===== src/rtl/cdu_mode_sequencer.sv =====
// Mode sequencer for the CDU resolver-to-digital converter: walks ZERO -> COARSE -> FINE,
// qualifies each step on reference ticks and inserts a break cycle between non-zero adc patterns.
module cdu_mode_sequencer #(
    parameter int unsigned ZERO_TICKS    = 8,
    parameter int unsigned SETTLE_TICKS  = 4,
    parameter int unsigned LOSS_TICKS    = 2,
    parameter int unsigned TIMEOUT_TICKS = 64
) (
    input  logic        clk,
    input  logic        rst,
    input  logic        start,
    input  logic        abort,
    input  logic        fine1_en,
    input  logic        ref_tick,
    input  logic        coarse_ok,
    input  logic        fine_ok,
    output logic [11:0] adc,
    output logic [2:0]  mode,
    output logic        locked,
    output logic        fault,
    output logic        mode_chg
);

    localparam int unsigned TMAX = (TIMEOUT_TICKS > ZERO_TICKS) ? TIMEOUT_TICKS : ZERO_TICKS;
    localparam int TW = $clog2(TMAX) + 1;
    localparam int SW = $clog2(SETTLE_TICKS) + 1;
    localparam int LW = $clog2(LOSS_TICKS) + 1;

    localparam logic [TW-1:0] ZERO_LAST    = TW'(ZERO_TICKS - 1);
    localparam logic [TW-1:0] TIMEOUT_LAST = TW'(TIMEOUT_TICKS - 1);
    localparam logic [SW-1:0] SETTLE_MAX   = SW'(SETTLE_TICKS);
    localparam logic [LW-1:0] LOSS_LAST    = LW'(LOSS_TICKS - 1);

    // BRK_* states hold adc at zero for one cycle before the named pattern is applied
    typedef enum logic [2:0] {
        S_IDLE       = 3'd0,
        S_ZERO       = 3'd1,
        S_COARSE     = 3'd2,
        S_FINE       = 3'd3,
        S_FAULT      = 3'd4,
        S_BRK_COARSE = 3'd5,
        S_BRK_FINE   = 3'd6
    } state_t;

    state_t          state_r, state_next_s;
    logic [TW-1:0]   tick_cnt_r, tick_cnt_next_s;
    logic [SW-1:0]   settle_cnt_r, settle_cnt_next_s, settle_inc_s;
    logic [LW-1:0]   loss_cnt_r, loss_cnt_next_s;
    logic            locked_r, locked_next_s;
    logic [11:0]     adc_r, adc_next_s;
    logic [2:0]      mode_r, mode_next_s;
    logic            fault_r, fault_next_s;
    logic            mode_chg_r, mode_chg_next_s;
    logic            entering_s;

    function automatic logic [11:0] adc_pattern(input state_t st);
        case (st)
            S_ZERO:   adc_pattern = 12'h002;
            S_COARSE: adc_pattern = 12'h011;
            S_FINE:   adc_pattern = 12'h028;
            default:  adc_pattern = 12'h000;
        endcase
    endfunction

    // Next-state and counter logic; abort overrides every other transition
    always_comb begin
        state_next_s      = state_r;
        tick_cnt_next_s   = tick_cnt_r;
        settle_cnt_next_s = settle_cnt_r;
        loss_cnt_next_s   = loss_cnt_r;
        locked_next_s     = locked_r;
        settle_inc_s      = (settle_cnt_r == SETTLE_MAX) ? SETTLE_MAX : settle_cnt_r + 1'b1;
        if (abort) begin
            state_next_s = S_IDLE;
        end else begin
            case (state_r)
                S_IDLE, S_FAULT: begin
                    if (start) begin
                        state_next_s = S_ZERO;
                    end else begin
                        state_next_s = state_r;
                    end
                end
                S_ZERO: begin
                    if (ref_tick && (tick_cnt_r >= ZERO_LAST)) begin
                        state_next_s = S_BRK_COARSE;
                    end else if (ref_tick) begin
                        tick_cnt_next_s = tick_cnt_r + 1'b1;
                    end else begin
                        tick_cnt_next_s = tick_cnt_r;
                    end
                end
                S_COARSE: begin
                    if (ref_tick) begin
                        settle_cnt_next_s = coarse_ok ? settle_inc_s : {SW{1'b0}};
                        // the FINE condition wins over a timeout on the same tick
                        if (coarse_ok && (settle_inc_s == SETTLE_MAX) && fine1_en) begin
                            state_next_s = S_BRK_FINE;
                        end else if (tick_cnt_r >= TIMEOUT_LAST) begin
                            state_next_s = S_FAULT;
                        end else begin
                            tick_cnt_next_s = tick_cnt_r + 1'b1;
                        end
                    end else begin
                        settle_cnt_next_s = settle_cnt_r;
                    end
                end
                S_FINE: begin
                    if (!fine1_en) begin
                        state_next_s = S_BRK_COARSE;
                    end else if (ref_tick && fine_ok) begin
                        loss_cnt_next_s = {LW{1'b0}};
                        locked_next_s   = 1'b1;
                    end else if (ref_tick) begin
                        locked_next_s = 1'b0;
                        if (loss_cnt_r >= LOSS_LAST) begin
                            state_next_s = S_BRK_COARSE;
                        end else begin
                            loss_cnt_next_s = loss_cnt_r + 1'b1;
                        end
                    end else begin
                        locked_next_s = locked_r;
                    end
                end
                S_BRK_COARSE: state_next_s = S_COARSE;
                S_BRK_FINE:   state_next_s = S_FINE;
                default:      state_next_s = S_IDLE;
            endcase
        end
        entering_s = (state_next_s != state_r);
        if (entering_s) begin
            tick_cnt_next_s   = {TW{1'b0}};
            settle_cnt_next_s = {SW{1'b0}};
            loss_cnt_next_s   = {LW{1'b0}};
            locked_next_s     = 1'b0;
        end else begin
            locked_next_s = locked_next_s;
        end
    end

    // Output values for the next cycle; mode holds its old value through a break cycle
    always_comb begin
        adc_next_s   = adc_pattern(state_next_s);
        fault_next_s = (state_next_s == S_FAULT);
        case (state_next_s)
            S_IDLE:   mode_next_s = 3'd0;
            S_ZERO:   mode_next_s = 3'd1;
            S_COARSE: mode_next_s = 3'd2;
            S_FINE:   mode_next_s = 3'd3;
            S_FAULT:  mode_next_s = 3'd4;
            default:  mode_next_s = mode_r;
        endcase
        if (entering_s && !abort && (state_next_s != S_BRK_COARSE) && (state_next_s != S_BRK_FINE)) begin
            mode_chg_next_s = 1'b1;
        end else begin
            mode_chg_next_s = 1'b0;
        end
    end

    // State, counters and registered outputs
    always_ff @(posedge clk) begin
        if (rst) begin
            state_r      <= S_IDLE;
            tick_cnt_r   <= {TW{1'b0}};
            settle_cnt_r <= {SW{1'b0}};
            loss_cnt_r   <= {LW{1'b0}};
            locked_r     <= 1'b0;
            adc_r        <= 12'h000;
            mode_r       <= 3'd0;
            fault_r      <= 1'b0;
            mode_chg_r   <= 1'b0;
        end else begin
            state_r      <= state_next_s;
            tick_cnt_r   <= tick_cnt_next_s;
            settle_cnt_r <= settle_cnt_next_s;
            loss_cnt_r   <= loss_cnt_next_s;
            locked_r     <= locked_next_s;
            adc_r        <= adc_next_s;
            mode_r       <= mode_next_s;
            fault_r      <= fault_next_s;
            mode_chg_r   <= mode_chg_next_s;
        end
    end

    assign adc      = adc_r;
    assign mode     = mode_r;
    assign locked   = locked_r;
    assign fault    = fault_r;
    assign mode_chg = mode_chg_r;

endmodule


===== config.mk =====
export PLATFORM = asap7
export DESIGN_NAME = cdu_mode_sequencer
export DESIGN_NICKNAME = d
export VERILOG_FILES = /design/src/rtl/cdu_mode_sequencer.sv
export SDC_FILE = /design/constraint.sdc
export NUM_CORES = 1
export LEC_CHECK = 0
export ABC_AREA = 1
export BUFFER_PORTS_ARGS = -buffer_cell BUFx2_ASAP7_75t_R
export CAP_MARGIN = 10
export CORE_MARGIN = 0.75
export CORE_UTILIZATION = 63
export CORNER = TC
export CTS_CLUSTER_DIAMETER = 25
export DETAILED_ROUTE_END_ITERATION = 7
export PLACE_DENSITY = 0.87
export REMOVE_ABC_BUFFERS = 1
export SLEW_MARGIN = 10
export SYNTH_ARGS = -nofsm -noshare
export SYNTH_HDL_FRONTEND = slang
export SYNTH_SLANG_ARGS = --single-unit

===== constraint.sdc =====
# times in ps, capacitances in fF
create_clock -name clk -period 720 [get_ports clk]
set_input_delay 216 -clock clk [delete_from_list [all_inputs] [get_ports clk]]
set_output_delay 216 -clock clk [all_outputs]
set_load 1 [all_outputs]

==> results by group <==
Routing
  – Starting DRT DRC Count: 28
  – Antenna viol nets, final: 0
  – M3 WL: 193 um
  – Final WL: 374 um
  – M4 routed WL: 31 um
  – First-pass iteration count of the detailed router: 4
  – Detailed-route DRC error count: 0
  – M2 wire length: 138 um
  – Wire length per cell: between 1 and 1.5 um
  – Avg Vias per Cell: 5.87
  – Vias: 1533

Critical path
  – CP arrival: approximately 480 ps
  – CP Class: primary input to register
  – CP max-delay cell: BUFx3
  – Req. time, crit path: 763 ps
  – Critical Path End Type: register
  – CP peak stage delay: 61 ps
  – Crit path launch type: primary input
  – Family with the most delay on the worst path: simple AND/OR/NAND/NOR gates
  – CP cell instances: BUFx2 > AND2x2 > AND2x2 > OAI21x1 > NAND2x2 > AOI21x1 > NOR3x1 > OAI21x1 > BUFx3 > NOR3x1
  – Crit path buffers/inverters: 2
  – Largest fanout on the critical path: 13

Timing
  – Fin. Hold Viols: 0
  – Clk_skew: 4.33 ps
  – Transition time of the tightest slew-check pin: 181 ps
  – Sum Neg Setup Slack: 0 ps
  – Tmin final: between 400 and 500 ps
  – Max Slew Vio Count: 0
  – Worst slew margin: 43.5%
  – Fmax: 2.29 GHz
  – RSZ-0062 raised after global routing: no
  – Period utilization: between 60 and 70%
  – Final setup fails: 0

Clock network
  – Hold buffers post-CTS: 0
  – Reg clk slew, reported paths: 39 ps
  – Worst skew pair latency: ~50 ps
  – # clock sinks: 24
  – CTS tree: built
  – TritonCTS buffer count: 3
  – Setup bufs post-CTS: 0
  – Cells resized by post-CTS repair: 0
  – Clock Path Buffers: 2
  – H-Tree Depth: 1
  – Root buf cell: BUFx2

Placement
  – Placer congestion estimate: between 0.5 and 0.6
  – Area after DPL: around 28 um^2
  – DP Wirelength: roughly 300 um
  – Buffers on Ports: 18
  – Placed Instances: 258

Floorplan
  – Initial Util: 66.4%
  – Core footprint: 39.9 um^2
  – Placement Rows: 23
  – Top Ports: 26
  – Die area: 63.7 um^2
  – Die X: 7.98 um
  – Die H: approximately 8 um

Final layout
  – Layout cell share with drive strength beyond 1: 30.2%
  – Fill count: 209
  – Final std cell area, no fill: 27.9 um^2
  – Area growth from synthesis to layout: 5.40%
  – Antenna cell count: 0
  – Fin nets: approximately 230
  – Finished Layout Cells: 261

Status
  – Status: finished, final reports clean

Global routing
  – Tot GR Track Use: 7.79%
  – Largest net degree at the start of global routing: 20
  – Vias in the first global route: 1594
  – First-pass GRT wire length: 657 um
  – Busiest grt layer: M3
  – Total grt overflow: 0
  – M4 GRT Util: 1.84%
  – M3 Usage GRT: 16.7%
  – Global routing usage on M2: around 16%

Synth
  – Cells after Synth: 204
  – Syn avg cell area: 0.130 um^2
  – Number of distinct library cells after synthesis: 33
  – Cell area after synthesis: 26.5 um^2
  – Synthesized flop and latch total: 24
  – Synth Flop Type: DFFHQNx1
  – YS warnings: 1
  – Fraction of registers with async set or reset after synthesis: 0%
  – Register area share after synthesis: 26.4%

Power
  – Power Density: about 2400 mW/mm^2
  – Pleak: between 0.02 and 0.025 uW
  – VDD IR max: 0.904 mV

Flow run
  – Max-cap violations: 0

Hold path
  – HP Class: register to register
[metal layers]
metal  share of wire, %  up-vias
M5                  2.7        0
M2                   37      820
M7                    0        -
M6                    0        0
M1                    -      639
M4                  8.3       16
M3                   52       58
[cell families after synthesis]
family | share of synthesized area (%)
buffers and inverters | 12.6
and+or+nand+nor | 35.7
AOI/OAI and AO/OA | 20.2
other | 0.165
DFF | 26.4
xor gates and xnor gates | 4.90
[stage by stage]
step	hold WS (ps)	utilization, %	setup WS, ps	power [uW]
6_report	66.6	69.9	282	66.0
3_3_place_gp	65.2	69.4	238	51.9
4_1_cts	65.4	69.9	284	66.2
3_5_place_dp	66.6	69.4	232	52.1
2_1_floorplan	67.3	-	213	48.3
5_1_grt	69.8	69.9	270	67.7
[report_power, final]
part           leakage, uW  internal [uW]  switching (uW)  total (uW)
clock network     0.000205           4.38            11.3        15.7
logic               0.0185           2.68            7.78        10.5
registers          0.00527           39.5           0.322        39.8
[final timing paths]
kind | endpoint | depth (start not counted) | start | slack, ps
setup / recovery | tick_cnt_r[4]$_SDFFE_PP0P_ | 10 | ref_tick | 282
setup reg to reg | tick_cnt_r[4]$_SDFFE_PP0P_ | 9 | state_r[2]$_SDFF_PP0_ | 370
hold / removal | mode[2]$_SDFFE_PP0P_ | 2 | mode[2]$_SDFFE_PP0P_ | 67
hold reg to reg | mode[2]$_SDFFE_PP0P_ | 2 | mode[2]$_SDFFE_PP0P_ | 67
[cell usage after synthesis (2+ instances only)]
cell	count	area [um^2]
AND2x2	9	0.787
AND3x1	4	0.350
AND4x1	3	0.306
AO21x1	7	0.612
AOI21x1	25	2.92
BUFx2	10	0.729
BUFx6f	2	0.292
DFFHQNx1	24	7.00
INVx1	30	1.31
INVx2	4	0.233
NAND2x1	12	1.05
NAND2x2	4	0.583
NOR2x1	17	1.49
NOR2x2	2	0.292
NOR3x1	5	0.802
NOR3x2	10	2.92
OA21x2	3	0.306
OAI21x1	13	1.52
XNOR2x2	3	0.481
XOR2x2	4	0.642
[state kept, by name, indices dropped and copies added (netlist names)]
register and flops:
tick_cnt_r 7, mode 3, fault 1, mode_chg 1, locked 1, settle_cnt_r 3
state_r 3, adc 3, loss_cnt_r 2
[cell type report]
| cell class | instances | area (um^2) | share of cell area [%] |
|---|---|---|---|
| multi-input cells | 128 | 16.1 | 57.7 |
| tie cells | 7 | 0.306 | 1.10 |
| repair buffers | 19 | 1.40 | 5.02 |
| well taps | 46 | 1.34 | 4.81 |
| clock buffers | 3 | 0.219 | 0.784 |
| flip-flops and latches | 24 | 7.00 | 25.1 |
| inverters | 34 | 1.55 | 5.54 |
[worst reg2reg max path: stages, from the launching register on]
cell and delay [ps]:
DFFHQNx1 80, INVx2 28, NOR2x1 19, AO21x1 32, OAI21x1 29, XOR2x2 35
AOI21x1 20, OAI21x1 15, BUFx3 54, NOR3x1 25
[cell usage in the layout (no fill, tap or decap), drive strengths merged]
cell type and instances:
INV 34, AOI21 25, DFFHQN 24, BUF 22, NOR2 19, NAND2 16
NOR3 15, OAI21 13, AND2 10, AO21 7, TIELO 7, AND3 5
XOR2 4, XNOR2 4, OA21 3, AND4 3, NAND3 2, OR3 1
OR2 1
(Power assumes the default switching activity.)
